This design was run with modified .lib files in place of the original ASAP7 PDK's. Gate delays, capacitances and power were changed (see the excerpt below), so these are not the results of the original ASAP7. The PDK's .lef, .gds and wire RC files are unchanged.

### config.mk
export PLATFORM = asap7
export DESIGN_NAME = decode_issue_unit
export DESIGN_NICKNAME = d
export VERILOG_FILES = /design/src/rtl/decode_issue_unit.sv
export SDC_FILE = /design/constraint.sdc
export NUM_CORES = 2
export LEC_CHECK = 0
export BUFFER_PORTS_ARGS = -buffer_cell BUFx2_ASAP7_75t_R
export CORE_MARGIN = 2.5
export CORE_UTILIZATION = 55
export CORNER = WC
export CTS_CLUSTER_DIAMETER = 25
export DETAILED_ROUTE_END_ITERATION = 8
export PLACE_DENSITY_LB_ADDON = 0.2
export SYNTH_ARGS = -nofsm -noshare
export SYNTH_HDL_FRONTEND = slang
export SYNTH_SLANG_ARGS = --single-unit
export WC_NLDM_LIB_FILES = /design/modified/asap7sc7p5t_AO_RVT_SS_nldm_211120.lib /design/modified/asap7sc7p5t_INVBUF_RVT_SS_nldm_220122.lib /design/modified/asap7sc7p5t_OA_RVT_SS_nldm_211120.lib /design/modified/asap7sc7p5t_SIMPLE_RVT_SS_nldm_211120.lib /design/modified/asap7sc7p5t_SEQ_RVT_SS_nldm_220123.lib
### constraint.sdc
# times in ps, capacitances in fF
create_clock -name clk -period 920 [get_ports clk]
set_input_delay 138 -clock clk [delete_from_list [all_inputs] [get_ports clk]]
set_output_delay 138 -clock clk [all_outputs]
set_load 1 [all_outputs]
### src/rtl/decode_issue_unit.sv
// Decode stage with integrated ID/EX register: field decode, register file with optional
// write-back bypass, load-use bubble insertion, branch flush and illegal-opcode tagging.
module decode_issue_unit #(
  parameter int DATA_WIDTH     = 32,
  parameter int ADDR_WIDTH     = 12,
  parameter int REG_ADDR_WIDTH = 5,
  parameter int TOTAL_REGS     = 32,
  parameter bit WB_BYPASS      = 1'b1
) (
  input  logic                      clk,
  input  logic                      reset,
  input  logic                      if_valid,
  input  logic [DATA_WIDTH-1:0]     instruction,
  input  logic [ADDR_WIDTH-1:0]     pc_current,
  input  logic [ADDR_WIDTH-1:0]     pc_plus_4,
  input  logic                      flush,
  input  logic                      WB_reg_write,
  input  logic [REG_ADDR_WIDTH-1:0] WB_write_addr,
  input  logic [DATA_WIDTH-1:0]     WB_write_data,
  output logic                      hazard_stall,
  output logic                      ex_valid,
  output logic                      alu_src,
  output logic                      branch,
  output logic                      mem_read,
  output logic                      mem_write,
  output logic                      mem_to_reg,
  output logic                      reg_write,
  output logic [1:0]                alu_op,
  output logic [DATA_WIDTH-1:0]     read_data_1,
  output logic [DATA_WIDTH-1:0]     read_data_2,
  output logic [DATA_WIDTH-1:0]     immediate,
  output logic [REG_ADDR_WIDTH-1:0] rs1,
  output logic [REG_ADDR_WIDTH-1:0] rs2,
  output logic [REG_ADDR_WIDTH-1:0] rd,
  output logic [6:0]                funct7,
  output logic [2:0]                funct3,
  output logic [ADDR_WIDTH-1:0]     pc_current_out,
  output logic [ADDR_WIDTH-1:0]     pc_plus_4_out,
  output logic                      illegal_instr
);

  typedef struct packed {
    logic       alu_src;
    logic [1:0] alu_op;
    logic       branch;
    logic       mem_read;
    logic       mem_write;
    logic       mem_to_reg;
    logic       reg_write;
  } ctrl_t;

  typedef struct packed {
    logic                      valid;
    ctrl_t                     ctrl;
    logic                      illegal;
    logic [DATA_WIDTH-1:0]     rd1;
    logic [DATA_WIDTH-1:0]     rd2;
    logic [DATA_WIDTH-1:0]     imm;
    logic [REG_ADDR_WIDTH-1:0] rs1;
    logic [REG_ADDR_WIDTH-1:0] rs2;
    logic [REG_ADDR_WIDTH-1:0] rd;
    logic [6:0]                funct7;
    logic [2:0]                funct3;
    logic [ADDR_WIDTH-1:0]     pc;
    logic [ADDR_WIDTH-1:0]     pc4;
  } idex_t;

  localparam logic [6:0] OP_R = 7'b0110011, OP_I = 7'b0010011, OP_LD = 7'b0000011,
                         OP_ST = 7'b0100011, OP_BR = 7'b1100011;

  logic [DATA_WIDTH-1:0]     rf_q [TOTAL_REGS];
  idex_t                     idex_q, idex_d;
  ctrl_t                     ctrl;
  logic [DATA_WIDTH-1:0]     imm;
  logic                      uses_rs1, uses_rs2, illegal;
  logic [REG_ADDR_WIDTH-1:0] rs1_dec, rs2_dec, rd_dec;
  logic [1:0][REG_ADDR_WIDTH-1:0] raddr;
  logic [1:0][DATA_WIDTH-1:0]     rdata;

  assign rs1_dec = REG_ADDR_WIDTH'(instruction[19:15]);
  assign rs2_dec = REG_ADDR_WIDTH'(instruction[24:20]);
  assign rd_dec  = REG_ADDR_WIDTH'(instruction[11:7]);
  assign raddr   = {rs2_dec, rs1_dec};

  always_comb begin
    ctrl     = '0;
    imm      = '0;
    uses_rs1 = 1'b1;
    uses_rs2 = 1'b0;
    illegal  = 1'b0;
    unique case (instruction[6:0])
      OP_R:  begin ctrl = 8'b0100_0001; uses_rs2 = 1'b1; end
      OP_I:  begin ctrl = 8'b1100_0001; imm = {{(DATA_WIDTH-12){instruction[31]}}, instruction[31:20]}; end
      OP_LD: begin ctrl = 8'b1000_1011; imm = {{(DATA_WIDTH-12){instruction[31]}}, instruction[31:20]}; end
      OP_ST: begin
        ctrl = 8'b1000_0100; uses_rs2 = 1'b1;
        imm  = {{(DATA_WIDTH-12){instruction[31]}}, instruction[31:25], instruction[11:7]};
      end
      OP_BR: begin
        ctrl = 8'b0011_0000; uses_rs2 = 1'b1;
        imm  = {{(DATA_WIDTH-13){instruction[31]}}, instruction[31], instruction[7],
                instruction[30:25], instruction[11:8], 1'b0};
      end
      default: begin uses_rs1 = 1'b0; illegal = 1'b1; end
    endcase
  end

  // Reads of x0 or addresses beyond the file depth return zero.
  always_comb begin
    rdata = '0;
    for (int p = 0; p < 2; p++) begin
      if (raddr[p] != '0 && int'(raddr[p]) < TOTAL_REGS) begin
        if (WB_BYPASS && WB_reg_write && raddr[p] == WB_write_addr) rdata[p] = WB_write_data;
        else                                                      rdata[p] = rf_q[raddr[p]];
      end
    end
  end

  always_ff @(posedge clk or negedge reset) begin
    if (!reset) begin
      for (int i = 0; i < TOTAL_REGS; i++) rf_q[i] <= '0;
    end else if (WB_reg_write && WB_write_addr != '0 && int'(WB_write_addr) < TOTAL_REGS) begin
      rf_q[WB_write_addr] <= WB_write_data;
    end
  end

  // EX-slot state is all zero in reset, so the stall is naturally low there.
  assign hazard_stall = if_valid & ~flush & idex_q.valid & idex_q.ctrl.mem_read &
                        (idex_q.rd != '0) &
                        (((idex_q.rd == rs1_dec) & uses_rs1) | ((idex_q.rd == rs2_dec) & uses_rs2));

  always_comb begin
    idex_d = '0;
    if (!flush && !hazard_stall && if_valid) begin
      idex_d.valid   = 1'b1;
      idex_d.ctrl    = ctrl;
      idex_d.illegal = illegal;
      idex_d.rd1     = rdata[0];
      idex_d.rd2     = rdata[1];
      idex_d.imm     = imm;
      idex_d.rs1     = rs1_dec;
      idex_d.rs2     = rs2_dec;
      idex_d.rd      = rd_dec;
      idex_d.funct7  = instruction[31:25];
      idex_d.funct3  = instruction[14:12];
      idex_d.pc      = pc_current;
      idex_d.pc4     = pc_plus_4;
    end
  end

  always_ff @(posedge clk or negedge reset) begin
    if (!reset) idex_q <= '0;
    else        idex_q <= idex_d;
  end

  assign ex_valid       = idex_q.valid;
  assign alu_src        = idex_q.ctrl.alu_src;
  assign alu_op         = idex_q.ctrl.alu_op;
  assign branch         = idex_q.ctrl.branch;
  assign mem_read       = idex_q.ctrl.mem_read;
  assign mem_write      = idex_q.ctrl.mem_write;
  assign mem_to_reg     = idex_q.ctrl.mem_to_reg;
  assign reg_write      = idex_q.ctrl.reg_write;
  assign illegal_instr  = idex_q.illegal;
  assign read_data_1    = idex_q.rd1;
  assign read_data_2    = idex_q.rd2;
  assign immediate      = idex_q.imm;
  assign rs1            = idex_q.rs1;
  assign rs2            = idex_q.rs2;
  assign rd             = idex_q.rd;
  assign funct7         = idex_q.funct7;
  assign funct3         = idex_q.funct3;
  assign pc_current_out = idex_q.pc;
  assign pc_plus_4_out  = idex_q.pc4;

endmodule

### asap7_excerpts/config.mk
# Some lines of asap7/config.mk
# A value set with ?= is a default, which the design's own settings replace.
export DONT_USE_CELLS          = *x1p*_ASAP7* *xp*_ASAP7*
export DONT_USE_CELLS          += SDF* ICG*
export IO_PLACER_H             ?= M4
export IO_PLACER_V             ?= M5
export PLACE_DENSITY ?= 0.60
export MIN_ROUTING_LAYER       ?= M2
export MIN_CLK_ROUTING_LAYER   ?= M4
export MAX_ROUTING_LAYER       ?= M7
### asap7_excerpts/tech.lef
# Some lines of asap7/lef/asap7_tech_1x_201209.lef
LAYER M2
  TYPE ROUTING ;
  DIRECTION HORIZONTAL ;
  WIDTH 0.018 ;
  PITCH 0.045 0.036 ;
END M2
LAYER M3
  TYPE ROUTING ;
  DIRECTION VERTICAL ;
  PITCH 0.036 ;
  WIDTH 0.018 ;
END M3
LAYER M4
  TYPE ROUTING ;
  DIRECTION HORIZONTAL ;
  PITCH 0.048 ;
  WIDTH 0.024 ;
END M4
LAYER M5
  TYPE ROUTING ;
  DIRECTION VERTICAL ;
  PITCH 0.048 ;
  WIDTH 0.024 ;
END M5
LAYER M6
  TYPE ROUTING ;
  DIRECTION HORIZONTAL ;
  PITCH 0.064 ;
  WIDTH 0.032 ;
END M6
LAYER M7
  TYPE ROUTING ;
  DIRECTION VERTICAL ;
  PITCH 0.064 ;
  WIDTH 0.032 ;
  TYPE ROUTING ;
  DIRECTION VERTICAL ;
END M7
# Some lines of asap7/lef/asap7sc7p5t_28_R_1x_220121a.lef
SITE asap7sc7p5t
  CLASS CORE ;
  SIZE 0.054 BY 0.270 ;
END asap7sc7p5t
### asap7_excerpts/setRC.tcl
# Some lines of asap7/setRC.tcl
# Resistance in kohm and capacitance in fF, per um of wire. Final timing uses extracted values instead.
set_layer_rc -layer M2 -resistance 4.62311E-02 -capacitance 1.84542E-01
set_layer_rc -layer M3 -resistance 3.63251E-02 -capacitance 1.53955E-01
set_layer_rc -layer M4 -resistance 2.03083E-02 -capacitance 1.89434E-01
set_layer_rc -layer M5 -resistance 1.93005E-02 -capacitance 1.71593E-01
set_layer_rc -layer M6 -resistance 1.18619E-02 -capacitance 1.76146E-01
set_layer_rc -layer M7 -resistance 1.25311E-02 -capacitance 1.47030E-01
set_wire_rc -signal -resistance 3.23151E-02 -capacitance 1.73323E-01
set_wire_rc -clock -resistance 5.13971E-02 -capacitance 1.44549E-01
### asap7_excerpts/modified/cells.lib
/* Modified .lib (not the original ASAP7 values) */
/* Excerpt of the modified library that the flow read. Cells: for some kinds of gate, the type with
   the most instances after synthesis. Some cells of the worst setup path after layout are included.
   Some of that path's arcs have their delay table, with only the index points near the path's slews
   and loads. Of an arc's conditions, only those that set its delay on the path are kept. Further
   tables are examples, with their first few index points only. Units and nominal conditions, the
   same in each file, are given once. Everything else is left out. */
/* /design/modified/asap7sc7p5t_AO_RVT_SS_nldm_211120.lib (modified) */
library (asap7sc7p5t_AO_RVT_SS_nldm_211120) {
  delay_model : table_lookup;
  capacitive_load_unit (1,ff);
  leakage_power_unit : "1pW";
  time_unit : "1ps";
  voltage_unit : "1V";
  nom_voltage : 0.63;
  lu_table_template (delay_template_7x7_x1) {
    variable_1 : input_net_transition;
    variable_2 : total_output_net_capacitance;
  }
  power_lut_template (power_template_7x7_x1) {
    variable_1 : input_transition_time;
    variable_2 : total_output_net_capacitance;
  }
  cell (AO21x1_ASAP7_75t_R) {
    area : 0.08748;
    leakage_power () {
      value : 973.298;
    }
    pin (Y) {
      direction : output;
      function : "(A1 * A2) + (B)";
      timing () {
        related_pin : "A1";
        timing_sense : positive_unate;
        timing_type : combinational;
        cell_rise (delay_template_7x7_x1) {
          index_1 ("5, 10, 20");
          index_2 ("0.72, 1.44");
          values ( \
            "30.4177, 36.8904", \
            "31.9743, 38.4508", \
            "34.9849, 41.4191" \
          );
        }
      }
      internal_power () {
        related_pin : "B";
        when : "(!A1 * !A2)";
        rise_power (power_template_7x7_x1) {
          index_1 ("5, 10, 20");
          index_2 ("0.72, 1.44, 2.88");
          values ( \
            "0.103209, 0.106595, 0.109182", \
            "0.10022, 0.103736, 0.106568", \
            "0.0947229, 0.0978345, 0.101358" \
          );
        }
      }
    }
    pin (A1) {
      direction : input;
      capacitance : 0.4682;
    }
    pin (A2) {
      direction : input;
      capacitance : 0.480709;
    }
    pin (B) {
      direction : input;
      capacitance : 0.481518;
    }
  }
}
/* /design/modified/asap7sc7p5t_INVBUF_RVT_SS_nldm_220122.lib (modified) */
library (asap7sc7p5t_INVBUF_RVT_SS_nldm_211120) {
  lu_table_template (delay_template_7x7_x1) {
    variable_1 : input_net_transition;
    variable_2 : total_output_net_capacitance;
  }
  cell (BUFx2_ASAP7_75t_R) {
    area : 0.0729;
    leakage_power () {
      value : 2131.07;
    }
    pin (Y) {
      direction : output;
      function : "A";
      timing () {
        related_pin : "A";
        timing_sense : positive_unate;
        timing_type : combinational;
        cell_rise (delay_template_7x7_x1) {
          index_1 ("10, 20, 40, 80");
          index_2 ("1.44, 2.88, 5.76");
          values ( \
            "37.0889, 44.5921, 58.0734", \
            "42.1548, 49.5903, 63.2243", \
            "51.7498, 59.2142, 72.8609", \
            "66.1198, 73.7945, 87.6199" \
          );
        }
      }
    }
    pin (A) {
      direction : input;
      capacitance : 0.47611;
    }
  }
  cell (INVx1_ASAP7_75t_R) {
    area : 0.04374;
    leakage_power () {
      value : 756.659;
    }
    pin (Y) {
      direction : output;
      function : "!A";
      timing () {
        related_pin : "A";
        timing_sense : negative_unate;
        timing_type : combinational;
        cell_rise (delay_template_7x7_x1) {
          index_1 ("20, 40, 80");
          index_2 ("0.72, 1.44, 2.88");
          values ( \
            "23.4234, 30.8444, 45.146", \
            "31.0583, 41.3123, 56.8349", \
            "41.164, 55.4423, 76.883" \
          );
        }
      }
    }
    pin (A) {
      direction : input;
      capacitance : 0.596129;
    }
  }
}
/* /design/modified/asap7sc7p5t_OA_RVT_SS_nldm_211120.lib (modified) */
library (asap7sc7p5t_OA_RVT_SS_nldm_211120) {
  lu_table_template (delay_template_7x7_x1) {
    variable_1 : input_net_transition;
    variable_2 : total_output_net_capacitance;
  }
  power_lut_template (power_template_7x7_x1) {
    variable_1 : input_transition_time;
    variable_2 : total_output_net_capacitance;
  }
  cell (OA211x2_ASAP7_75t_R) {
    area : 0.11664;
    leakage_power () {
      value : 2491.64;
    }
    pin (Y) {
      direction : output;
      function : "(A1 * B * C) + (A2 * B * C)";
      timing () {
        related_pin : "C";
        timing_sense : positive_unate;
        timing_type : combinational;
        when : "(A1 * !A2 * B)";
        cell_rise (delay_template_7x7_x1) {
          index_1 ("20, 40");
          index_2 ("2.88, 5.76");
          values ( \
            "44.0164, 53.7478", \
            "47.4508, 57.1659" \
          );
        }
      }
      internal_power () {
        related_pin : "C";
        when : "(!A1 * A2 * B)";
        rise_power (power_template_7x7_x1) {
          index_1 ("5, 10");
          index_2 ("1.44, 2.88");
          values ( \
            "0.187465, 0.192378", \
            "0.186584, 0.191511" \
          );
        }
      }
    }
    pin (A1) {
      direction : input;
      capacitance : 0.38464;
    }
    pin (A2) {
      direction : input;
      capacitance : 0.409193;
    }
    pin (B) {
      direction : input;
      capacitance : 0.310201;
    }
    pin (C) {
      direction : input;
      capacitance : 0.318883;
    }
  }
}
/* /design/modified/asap7sc7p5t_SIMPLE_RVT_SS_nldm_211120.lib (modified) */
library (asap7sc7p5t_SIMPLE_RVT_SS_nldm_211120) {
  lu_table_template (delay_template_7x7_x1) {
    variable_1 : input_net_transition;
    variable_2 : total_output_net_capacitance;
  }
  cell (AND2x2_ASAP7_75t_R) {
    area : 0.08748;
    leakage_power () {
      value : 2010.03;
    }
    pin (Y) {
      direction : output;
      function : "(A * B)";
    }
    pin (A) {
      direction : input;
      capacitance : 0.545945;
    }
    pin (B) {
      direction : input;
      capacitance : 0.598273;
    }
  }
  cell (AND5x1_ASAP7_75t_R) {
    area : 0.11664;
    pin (Y) {
      direction : output;
      function : "(A * B * C * D * E)";
      timing () {
        related_pin : "E";
        timing_sense : positive_unate;
        timing_type : combinational;
        cell_fall (delay_template_7x7_x1) {
          index_1 ("80, 160, 320");
          index_2 ("5.76, 11.52, 23.04");
          values ( \
            "130.015, 173.781, 259.952", \
            "159.014, 202.772, 289.046", \
            "197.399, 241.309, 327.6" \
          );
        }
      }
    }
    pin (A) {
      direction : input;
      capacitance : 0.586849;
    }
    pin (B) {
      direction : input;
      capacitance : 0.528365;
    }
    pin (C) {
      direction : input;
      capacitance : 0.52675;
    }
    pin (D) {
      direction : input;
      capacitance : 0.526398;
    }
    pin (E) {
      direction : input;
      capacitance : 0.572783;
    }
  }
  cell (NAND2x1_ASAP7_75t_R) {
    area : 0.08748;
    leakage_power () {
      value : 1346.27;
    }
    pin (Y) {
      direction : output;
      function : "(!A) + (!B)";
      timing () {
        related_pin : "A";
        timing_sense : negative_unate;
        timing_type : combinational;
        cell_rise (delay_template_7x7_x1) {
          index_1 ("5, 10, 20");
          index_2 ("0.72, 1.44");
          values ( \
            "17.6626, 23.2631", \
            "19.6026, 25.2513", \
            "23.777, 29.3913" \
          );
        }
      }
    }
    pin (A) {
      direction : input;
      capacitance : 0.758417;
    }
    pin (B) {
      direction : input;
      capacitance : 0.758044;
    }
  }
  cell (NOR2x1_ASAP7_75t_R) {
    area : 0.08748;
    leakage_power () {
      value : 1095.55;
    }
    pin (Y) {
      direction : output;
      function : "(!A * !B)";
      timing () {
        related_pin : "A";
        timing_sense : negative_unate;
        timing_type : combinational;
        cell_rise (delay_template_7x7_x1) {
          index_1 ("5, 10, 20");
          index_2 ("0.72, 1.44");
          values ( \
            "13.2475, 17.6651", \
            "14.798, 19.2483", \
            "17.4821, 21.9657" \
          );
        }
      }
    }
    pin (A) {
      direction : input;
      capacitance : 1.03423;
    }
    pin (B) {
      direction : input;
      capacitance : 1.05122;
    }
  }
  cell (OR3x1_ASAP7_75t_R) {
    area : 0.08748;
    leakage_power () {
      value : 733.061;
    }
    pin (Y) {
      direction : output;
      function : "(A) + (B) + (C)";
    }
    pin (A) {
      direction : input;
      capacitance : 0.609589;
    }
    pin (B) {
      direction : input;
      capacitance : 0.567102;
    }
    pin (C) {
      direction : input;
      capacitance : 0.567681;
    }
  }
  cell (OR5x1_ASAP7_75t_R) {
    area : 0.11664;
    pin (Y) {
      direction : output;
      function : "(A) + (B) + (C) + (D) + (E)";
      timing () {
        related_pin : "E";
        timing_sense : positive_unate;
        timing_type : combinational;
        cell_fall (delay_template_7x7_x1) {
          index_1 ("20, 40");
          index_2 ("0.72, 1.44");
          values ( \
            "106.884, 117.152", \
            "111.355, 121.618" \
          );
        }
      }
    }
    pin (A) {
      direction : input;
      capacitance : 0.536194;
    }
    pin (B) {
      direction : input;
      capacitance : 0.48256;
    }
    pin (C) {
      direction : input;
      capacitance : 0.480845;
    }
    pin (D) {
      direction : input;
      capacitance : 0.482266;
    }
    pin (E) {
      direction : input;
      capacitance : 0.523554;
    }
  }
  cell (TIEHIx1_ASAP7_75t_R) {
    area : 0.04374;
    leakage_power () {
      value : 0.981812;
    }
    pin (H) {
      direction : output;
      function : "1";
    }
  }
  cell (XNOR2x2_ASAP7_75t_R) {
    area : 0.16038;
    leakage_power () {
      value : 3837.55;
    }
    pin (Y) {
      direction : output;
      function : "(A * B) + (!A * !B)";
      timing () {
        related_pin : "A";
        timing_sense : positive_unate;
        timing_type : combinational;
        when : "B";
        cell_rise (delay_template_7x7_x1) {
          index_1 ("5, 10, 20");
          index_2 ("1.44, 2.88, 5.76");
          values ( \
            "50.2724, 59.5502, 75.5806", \
            "52.3587, 61.6398, 77.6718", \
            "56.4708, 65.7348, 81.7718" \
          );
        }
      }
    }
    pin (A) {
      direction : input;
      capacitance : 0.811972;
    }
    pin (B) {
      direction : input;
      capacitance : 0.772912;
    }
  }
}
/* /design/modified/asap7sc7p5t_SEQ_RVT_SS_nldm_220123.lib (modified) */
library (asap7sc7p5t_SEQ_RVT_SS_nldm_220123) {
  lu_table_template (delay_template_7x7) {
    variable_1 : input_net_transition;
    variable_2 : total_output_net_capacitance;
  }
  power_lut_template (passive_power_template_7x1) {
    variable_1 : input_transition_time;
  }
  cell (DFFASRHQNx1_ASAP7_75t_R) {
    area : 0.37908;
    leakage_power () {
      value : 2442.68;
    }
    pin (QN) {
      direction : output;
      function : "IQN";
      timing () {
        related_pin : "CLK";
        timing_sense : non_unate;
        timing_type : rising_edge;
        cell_fall (delay_template_7x7) {
          index_1 ("20, 40");
          index_2 ("2.88, 5.76");
          values ( \
            "188.225, 223.562", \
            "200.117, 235.43" \
          );
        }
      }
    }
    pin (CLK) {
      direction : input;
      capacitance : 0.529458;
      internal_power () {
        when : "(!D * !RESETN * !SETN * !QN)";
        rise_power (passive_power_template_7x1) {
          index_1 ("5, 10");
          values ( \
            "0.222881, 0.221231" \
          );
        }
      }
    }
    pin (D) {
      direction : input;
      capacitance : 0.643929;
    }
    pin (RESETN) {
      direction : input;
      capacitance : 0.858911;
    }
    pin (SETN) {
      direction : input;
      capacitance : 1.25222;
    }
    ff (IQN,IQNN) {
      clear : "!SETN";
      clocked_on : "CLK";
      next_state : "!D";
      preset : "!RESETN";
    }
  }
}
(results with the modified .lib)
## The excerpt's cells in the synthesized netlist

Instances and area:

| library cell | count | area (um^2) |
|---|---|---|
| AO21x1 | 1354 | 118.448 |
| DFFASRHQNx1 | 1126 | 426.844 |
| NOR2x1 | 1043 | 91.242 |
| OA211x2 | 860 | 100.310 |
| NAND2x1 | 744 | 65.085 |
| INVx1 | 628 | 27.469 |
| BUFx2 | 625 | 45.562 |
| AND2x2 | 251 | 21.957 |
| OR3x1 | 190 | 16.621 |
| OR5x1 | 20 | 2.333 |
| XNOR2x2 | 8 | 1.283 |
| AND5x1 | 2 | 0.233 |
| TIEHIx1 | 1 | 0.044 |
| types not in the excerpt (29) | 763 | 80.569 |
| total | 7615 | 998.001 |

## Worst setup path after layout, arc by arc

Loads are pin plus wire capacitance. Wire resistance can move a delay away from a plain table lookup.

- Path kind: register to output
- Launch clock arrival: 193.2 ps

Arcs:

| library cell | timing arc | edges | input wire delay (ps) | input transition (ps) | fanout | load (fF) | cell delay (ps) |
|---|---|---|---|---|---|---|---|
| DFFASRHQNx1 | CLK->QN | rise->fall | 0.0 | 31.0 | 4 | 3.62 | 203.6 |
| AND5x1 | E->Y | fall->fall | 0.5 | 117.8 | 1 | 0.78 | 105.9 |
| OR5x1 | E->Y | fall->fall | 0.1 | 25.5 | 1 | 0.71 | 107.9 |
| INVx1 | A->Y | fall->rise | 0.1 | 38.6 | 1 | 0.58 | 28.5 |
| OA211x2 | C->Y | rise->rise | 0.1 | 31.9 | 2 | 3.29 | 47.3 |
| BUFx2 | A->Y | rise->rise | 0.2 | 31.8 | 1 | 2.03 | 50.7 |

- Data arrival time: 738.5 ps
- Data required time: 782.0 ps
- Setup slack: 43.5 ps

(results with the modified .lib)
==> flow_summary.html <==
<table>
<tr><th>Metric</th><th>Value</th></tr>
<tr><th colspan="2">CTS</th></tr>
<tr><td>Clk root buf</td><td>BUFx16f_ASAP7_75t_R</td></tr>
<tr><td>Number of setup buffers added after CTS</td><td>0</td></tr>
<tr><td>Clock tree buffer depth</td><td>3</td></tr>
<tr><td>Clock latency reported for the late side of the worst-skew pair</td><td>198 ps</td></tr>
<tr><td>Number of clock buffers inserted by TritonCTS</td><td>75</td></tr>
<tr><td>Clock edge transition at the registers on the reported setup and hold paths</td><td>32 ps</td></tr>
<tr><td>Number of hold buffers added after cts</td><td>50</td></tr>
<tr><td>CTS H-Tree Depth</td><td>3</td></tr>
<tr><td>Clock tree from TritonCTS</td><td>done</td></tr>
<tr><td>TritonCTS Sinks</td><td>1,126</td></tr>
<tr><th colspan="2">Finish</th></tr>
<tr><td>Final non-filler cell area</td><td>1100 um2</td></tr>
<tr><td>Post-route insts no fill</td><td>9,112</td></tr>
<tr><td>Fraction of layout cells with a size suffix above 1</td><td>0.247</td></tr>
<tr><td>Area growth from synthesis to final layout</td><td>10.4%</td></tr>
<tr><td>Antenna fix cells</td><td>0</td></tr>
<tr><td>Net count, final</td><td>8,763</td></tr>
<tr><th colspan="2">Synthesis</th></tr>
<tr><td>Adder-cell share of the synthesized area</td><td>0</td></tr>
<tr><td>Sequential fraction of the synthesis area</td><td>0.428</td></tr>
<tr><td>Number of different library cells in the post-synthesis netlist</td><td>42</td></tr>
<tr><td>Basic-gate share of the synthesized area counting and, or, nand and nor cells</td><td>0.227</td></tr>
<tr><td>Cells after synthesis</td><td>7,615</td></tr>
<tr><td>Ys async rst share</td><td>1.00</td></tr>
<tr><td>Cell with the most instances after synthesis</td><td>AO21x1_ASAP7_75t_R</td></tr>
<tr><td>Primary flip-flop cell chosen by synthesis mapping</td><td>DFFASRHQNx1_ASAP7_75t_R</td></tr>
<tr><td>Cell taking the most area after synthesis</td><td>DFFASRHQNx1_ASAP7_75t_R</td></tr>
<tr><td>Post-synthesis register bit count</td><td>1,126</td></tr>
<tr><td>Top area cells in the synthesized netlist</td><td>DFFASRHQNx1_ASAP7_75t_R (43%), AO21x1_ASAP7_75t_R (12%), OA211x2_ASAP7_75t_R (10%)</td></tr>
<tr><td>Average footprint of a synthesized cell</td><td>0.131 um2</td></tr>
<tr><td>Compound-gate portion of the synthesized area</td><td>0.252</td></tr>
<tr><td>Synthesis Warnings</td><td>1</td></tr>
<tr><td>Largest family of logic cells by synthesized area</td><td>compound AO/OA/AOI/OAI gates</td></tr>
<tr><td>Parity-gate share of the synthesized area counting xor and xnor cells</td><td>0.00257</td></tr>
<tr><td>Top cells by instance count after synthesis</td><td>AO21x1_ASAP7_75t_R (1,354), DFFASRHQNx1_ASAP7_75t_R (1,126), NOR2x1_ASAP7_75t_R (1,043)</td></tr>
<tr><td>Synth top area share</td><td>0.428</td></tr>
<tr><td>Synth Cell Area</td><td>998 um2</td></tr>
<tr><th colspan="2">Pwr</th></tr>
<tr><td>Pwr Density</td><td>3720 nW/um2</td></tr>
<tr><td>Static leakage</td><td>9.02 uW</td></tr>
<tr><td>VDD IR-drop max</td><td>0.00275 V</td></tr>
<tr><th colspan="2">Floorplanning</th></tr>
<tr><td>Width of the die</td><td>47.6 um</td></tr>
<tr><td>Die Footprint</td><td>2270 um2</td></tr>
<tr><td>Core ar.</td><td>1800 um2</td></tr>
<tr><td>Floorplan row count</td><td>157</td></tr>
<tr><td>Top Ports</td><td>254</td></tr>
<tr><td>Die height</td><td>47.6 um</td></tr>
<tr><td>Starting Density</td><td>0.553</td></tr>
<tr><th colspan="2">Setup path</th></tr>
<tr><td>Kind of cell adding the most delay to the critical path</td><td>simple AND/OR/NAND/NOR gates</td></tr>
<tr><td>Crit path buffers/inverters</td><td>2</td></tr>
<tr><td>Worst Path Required</td><td>782 ps</td></tr>
<tr><td>List of cells traversed by the critical path</td><td>AND5x1 &gt; OR5x1 &gt; INVx1 &gt; OA211x2 &gt; BUFx2</td></tr>
<tr><td>Element type at the critical path end</td><td>output port</td></tr>
<tr><td>Slowest library cell on the worst path</td><td>DFFASRHQNx1_ASAP7_75t_R</td></tr>
<tr><td>Element type at the critical path start</td><td>flip-flop</td></tr>
<tr><td>Worst setup path class</td><td>reg2out</td></tr>
<tr><td>Slowest cell delay on critical path</td><td>204 ps</td></tr>
<tr><td>Arr. time, crit path</td><td>738 ps</td></tr>
<tr><td>Critical Path Fanout Max</td><td>4</td></tr>
<tr><th colspan="2">STA</th></tr>
<tr><td>Final count of pins violating max slew</td><td>0</td></tr>
<tr><td>Clock period minus final worst setup slack</td><td>876 ps</td></tr>
<tr><td>Setup repair after global routing missed its margin</td><td>false</td></tr>
<tr><td>Part of the cycle the worst path needs</td><td>0.953</td></tr>
<tr><td>Final Hold Violating Endpoints</td><td>0</td></tr>
<tr><td>Setup violations, final</td><td>0</td></tr>
<tr><td>Max_slew headroom</td><td>0.0445</td></tr>
<tr><td>Summed negative setup slack over all endpoints</td><td>0 ps</td></tr>
<tr><td>Worst slew pin tran</td><td>306 ps</td></tr>
<tr><td>Achievable clock frequency</td><td>1.14 GHz</td></tr>
<tr><td>Clock Skew</td><td>17.7 ps</td></tr>
<tr><td>Worst setup margin</td><td>43.5 ps</td></tr>
<tr><th colspan="2">Route</th></tr>
<tr><td>Routed wirelength normalized by instance count</td><td>3.42 um</td></tr>
<tr><td>Detailed-routing iteration count for the pre-antenna-repair pass</td><td>4</td></tr>
<tr><td>Via-per-instance ratio</td><td>8.64</td></tr>
<tr><td>Total length of routed M3 wires</td><td>14.9 mm</td></tr>
<tr><td>Via count of the routed design</td><td>78,759</td></tr>
<tr><td>Post-DRT Antenna Nets</td><td>0</td></tr>
<tr><td>Detailed-routing wirelength on M2</td><td>9.11 mm</td></tr>
<tr><td>Final routed wirelength across all metal layers</td><td>31.1 mm</td></tr>
<tr><td>Number of DRC markers after the initial detailed-route iteration</td><td>2,650</td></tr>
<tr><td>Remaining routing DRC violations</td><td>0</td></tr>
<tr><td>M4 wire length</td><td>5.83 mm</td></tr>
<tr><th colspan="2">Job</th></tr>
<tr><td>Number of maximum-capacitance constraint violations</td><td>0</td></tr>
<tr><th colspan="2">GRT</th></tr>
<tr><td>Global-route wire length before repair</td><td>43.6 mm</td></tr>
<tr><td>Via count of the first global-routing pass</td><td>66,217</td></tr>
<tr><td>Pin count of the biggest net entering global routing</td><td>63</td></tr>
<tr><td>Global-route congestion overflow total</td><td>0</td></tr>
<tr><td>GRT Resource Usage Total</td><td>0.158</td></tr>
<tr><th colspan="2">Place</th></tr>
<tr><td>Count of input and output buffers</td><td>253</td></tr>
<tr><td>Worst setup slack after placement</td><td>64.9 ps</td></tr>
<tr><td>Final Wtd Congestion</td><td>0.614</td></tr>
<tr><td>Placed instance area</td><td>1050 um2</td></tr>
<tr><td>Post-detail-place hpwl</td><td>19.9 mm</td></tr>
<tr><td>Instance count after placement with tap cells included</td><td>8,931</td></tr>
<tr><th colspan="2">Hold path</th></tr>
<tr><td>Tightest Hold Check Type</td><td>in2reg</td></tr>
<tr><th colspan="2">Run status</th></tr>
<tr><td>Result of the run</td><td>finished clean</td></tr>
</table>
==> layer usage <==
layer  share of wire  GRT usage  up-vias
M1                 -          -    26517
M2              0.29      0.359    43669
M3              0.48      0.319     7903
M4              0.19     0.0581      648
M5             0.039     0.0380       20
M6           0.00064  0.0000807        2
M7                 0  0.0000487        -
==> where the power goes <==
part	total (uW)	switching [uW]	internal (uW)
combinational	1160	473	677
sequential	1670	254	1410
clock	1270	477	794
==> sequential cells by signal, indices dropped and copies added, names as in the netlist, 2 cells and up <==
register        cells
alu_op              2
funct3              3
funct7              7
immediate          13
pc_current_out     12
pc_plus_4_out      12
rd                  5
read_data_1        32
read_data_2        32
rf_q              992
rs1                 5
rs2                 5
==> tightest hold or removal path, delay by kind of cell <==
family,cells,cell delay [ps]
buffers and inverters,2,73
and+or+nand+nor,1,47
==> area by class of cell <==
type	count	area [um2]
tie cells	1126	49.3
well taps	393	11.5
inverters	633	28.2
fillers	9558	702
repair buffers	640	61.9
multi-input cells	5063	481
clock buffers	113	41.4
flip-flops and latches	1126	427
clock inverters	18	2.08
==> cell families after synthesis <==
group / count (synthesis)
simple gates: 2558
flops: 1126
xor+xnor: 16
other cells: 1
buf+inv: 1425
compound gates: 2489
==> stage by stage <==
stage / utilization / total power [uW] / hold slack (ps)
4_1_cts: 0.611 / 4080 / 0.192
6_report: 0.611 / 4090 / 20.4
2_1_floorplan: - / 2640 / 89.4
3_3_place_gp: 0.585 / 2800 / 158
5_1_grt: 0.611 / 4190 / 5.70
3_5_place_dp: 0.585 / 2820 / 160
==> cell usage in the layout, fill, tap and decap left out, drive strengths merged, types with 2 or more instances in the layout <==
master / netlist / final
AO21: 1354 / 1354
DFFASRHQN: 1126 / 1126
TIEHI: 1 / 1126
NOR2: 1043 / 1043
OA211: 860 / 860
BUF: 792 / 753
NAND2: 744 / 744
INV: 633 / 649
AND2: 255 / 255
OR3: 190 / 190
OA21: 170 / 170
AND3: 127 / 127
OR4: 73 / 73
OR2: 66 / 66
AND4: 34 / 34
AOI22: 31 / 31
OAI22: 23 / 23
OR5: 20 / 20
AO221: 18 / 18
OAI21: 10 / 10
XOR2: 8 / 8
XNOR2: 8 / 8
AO32: 7 / 7
AOI211: 6 / 6
AOI221: 3 / 3
AOI21: 3 / 3
AND5: 3 / 3
OA22: 2 / 2
NOR3: 2 / 2
CKINVDC: 0 / 2
==> path summary, 6_finish.rpt <==
kind | start | to | slack (ps) | depth (start not counted)
max | rd[4]$_DFF_PN0_ | hazard_stall | 44 | 5
min | pc_current[2] | pc_current_out[2]$_DFF_PN0_ | 20 | 3
max reg2reg | rd[4]$_DFF_PN0_ | read_data_2[20]$_DFF_PN0_ | 62 | 8
min reg2reg | rf_q[289]$_DFFE_PN0P_ | rf_q[289]$_DFFE_PN0P_ | 174 | 2
max in group asynchronous | reset | rf_q[180]$_DFFE_PN0P_ | 615 | 4
min in group asynchronous | reset | rf_q[147]$_DFFE_PN0P_ | 56 | 3
Note: power is estimated with default switching activity, not from simulation.
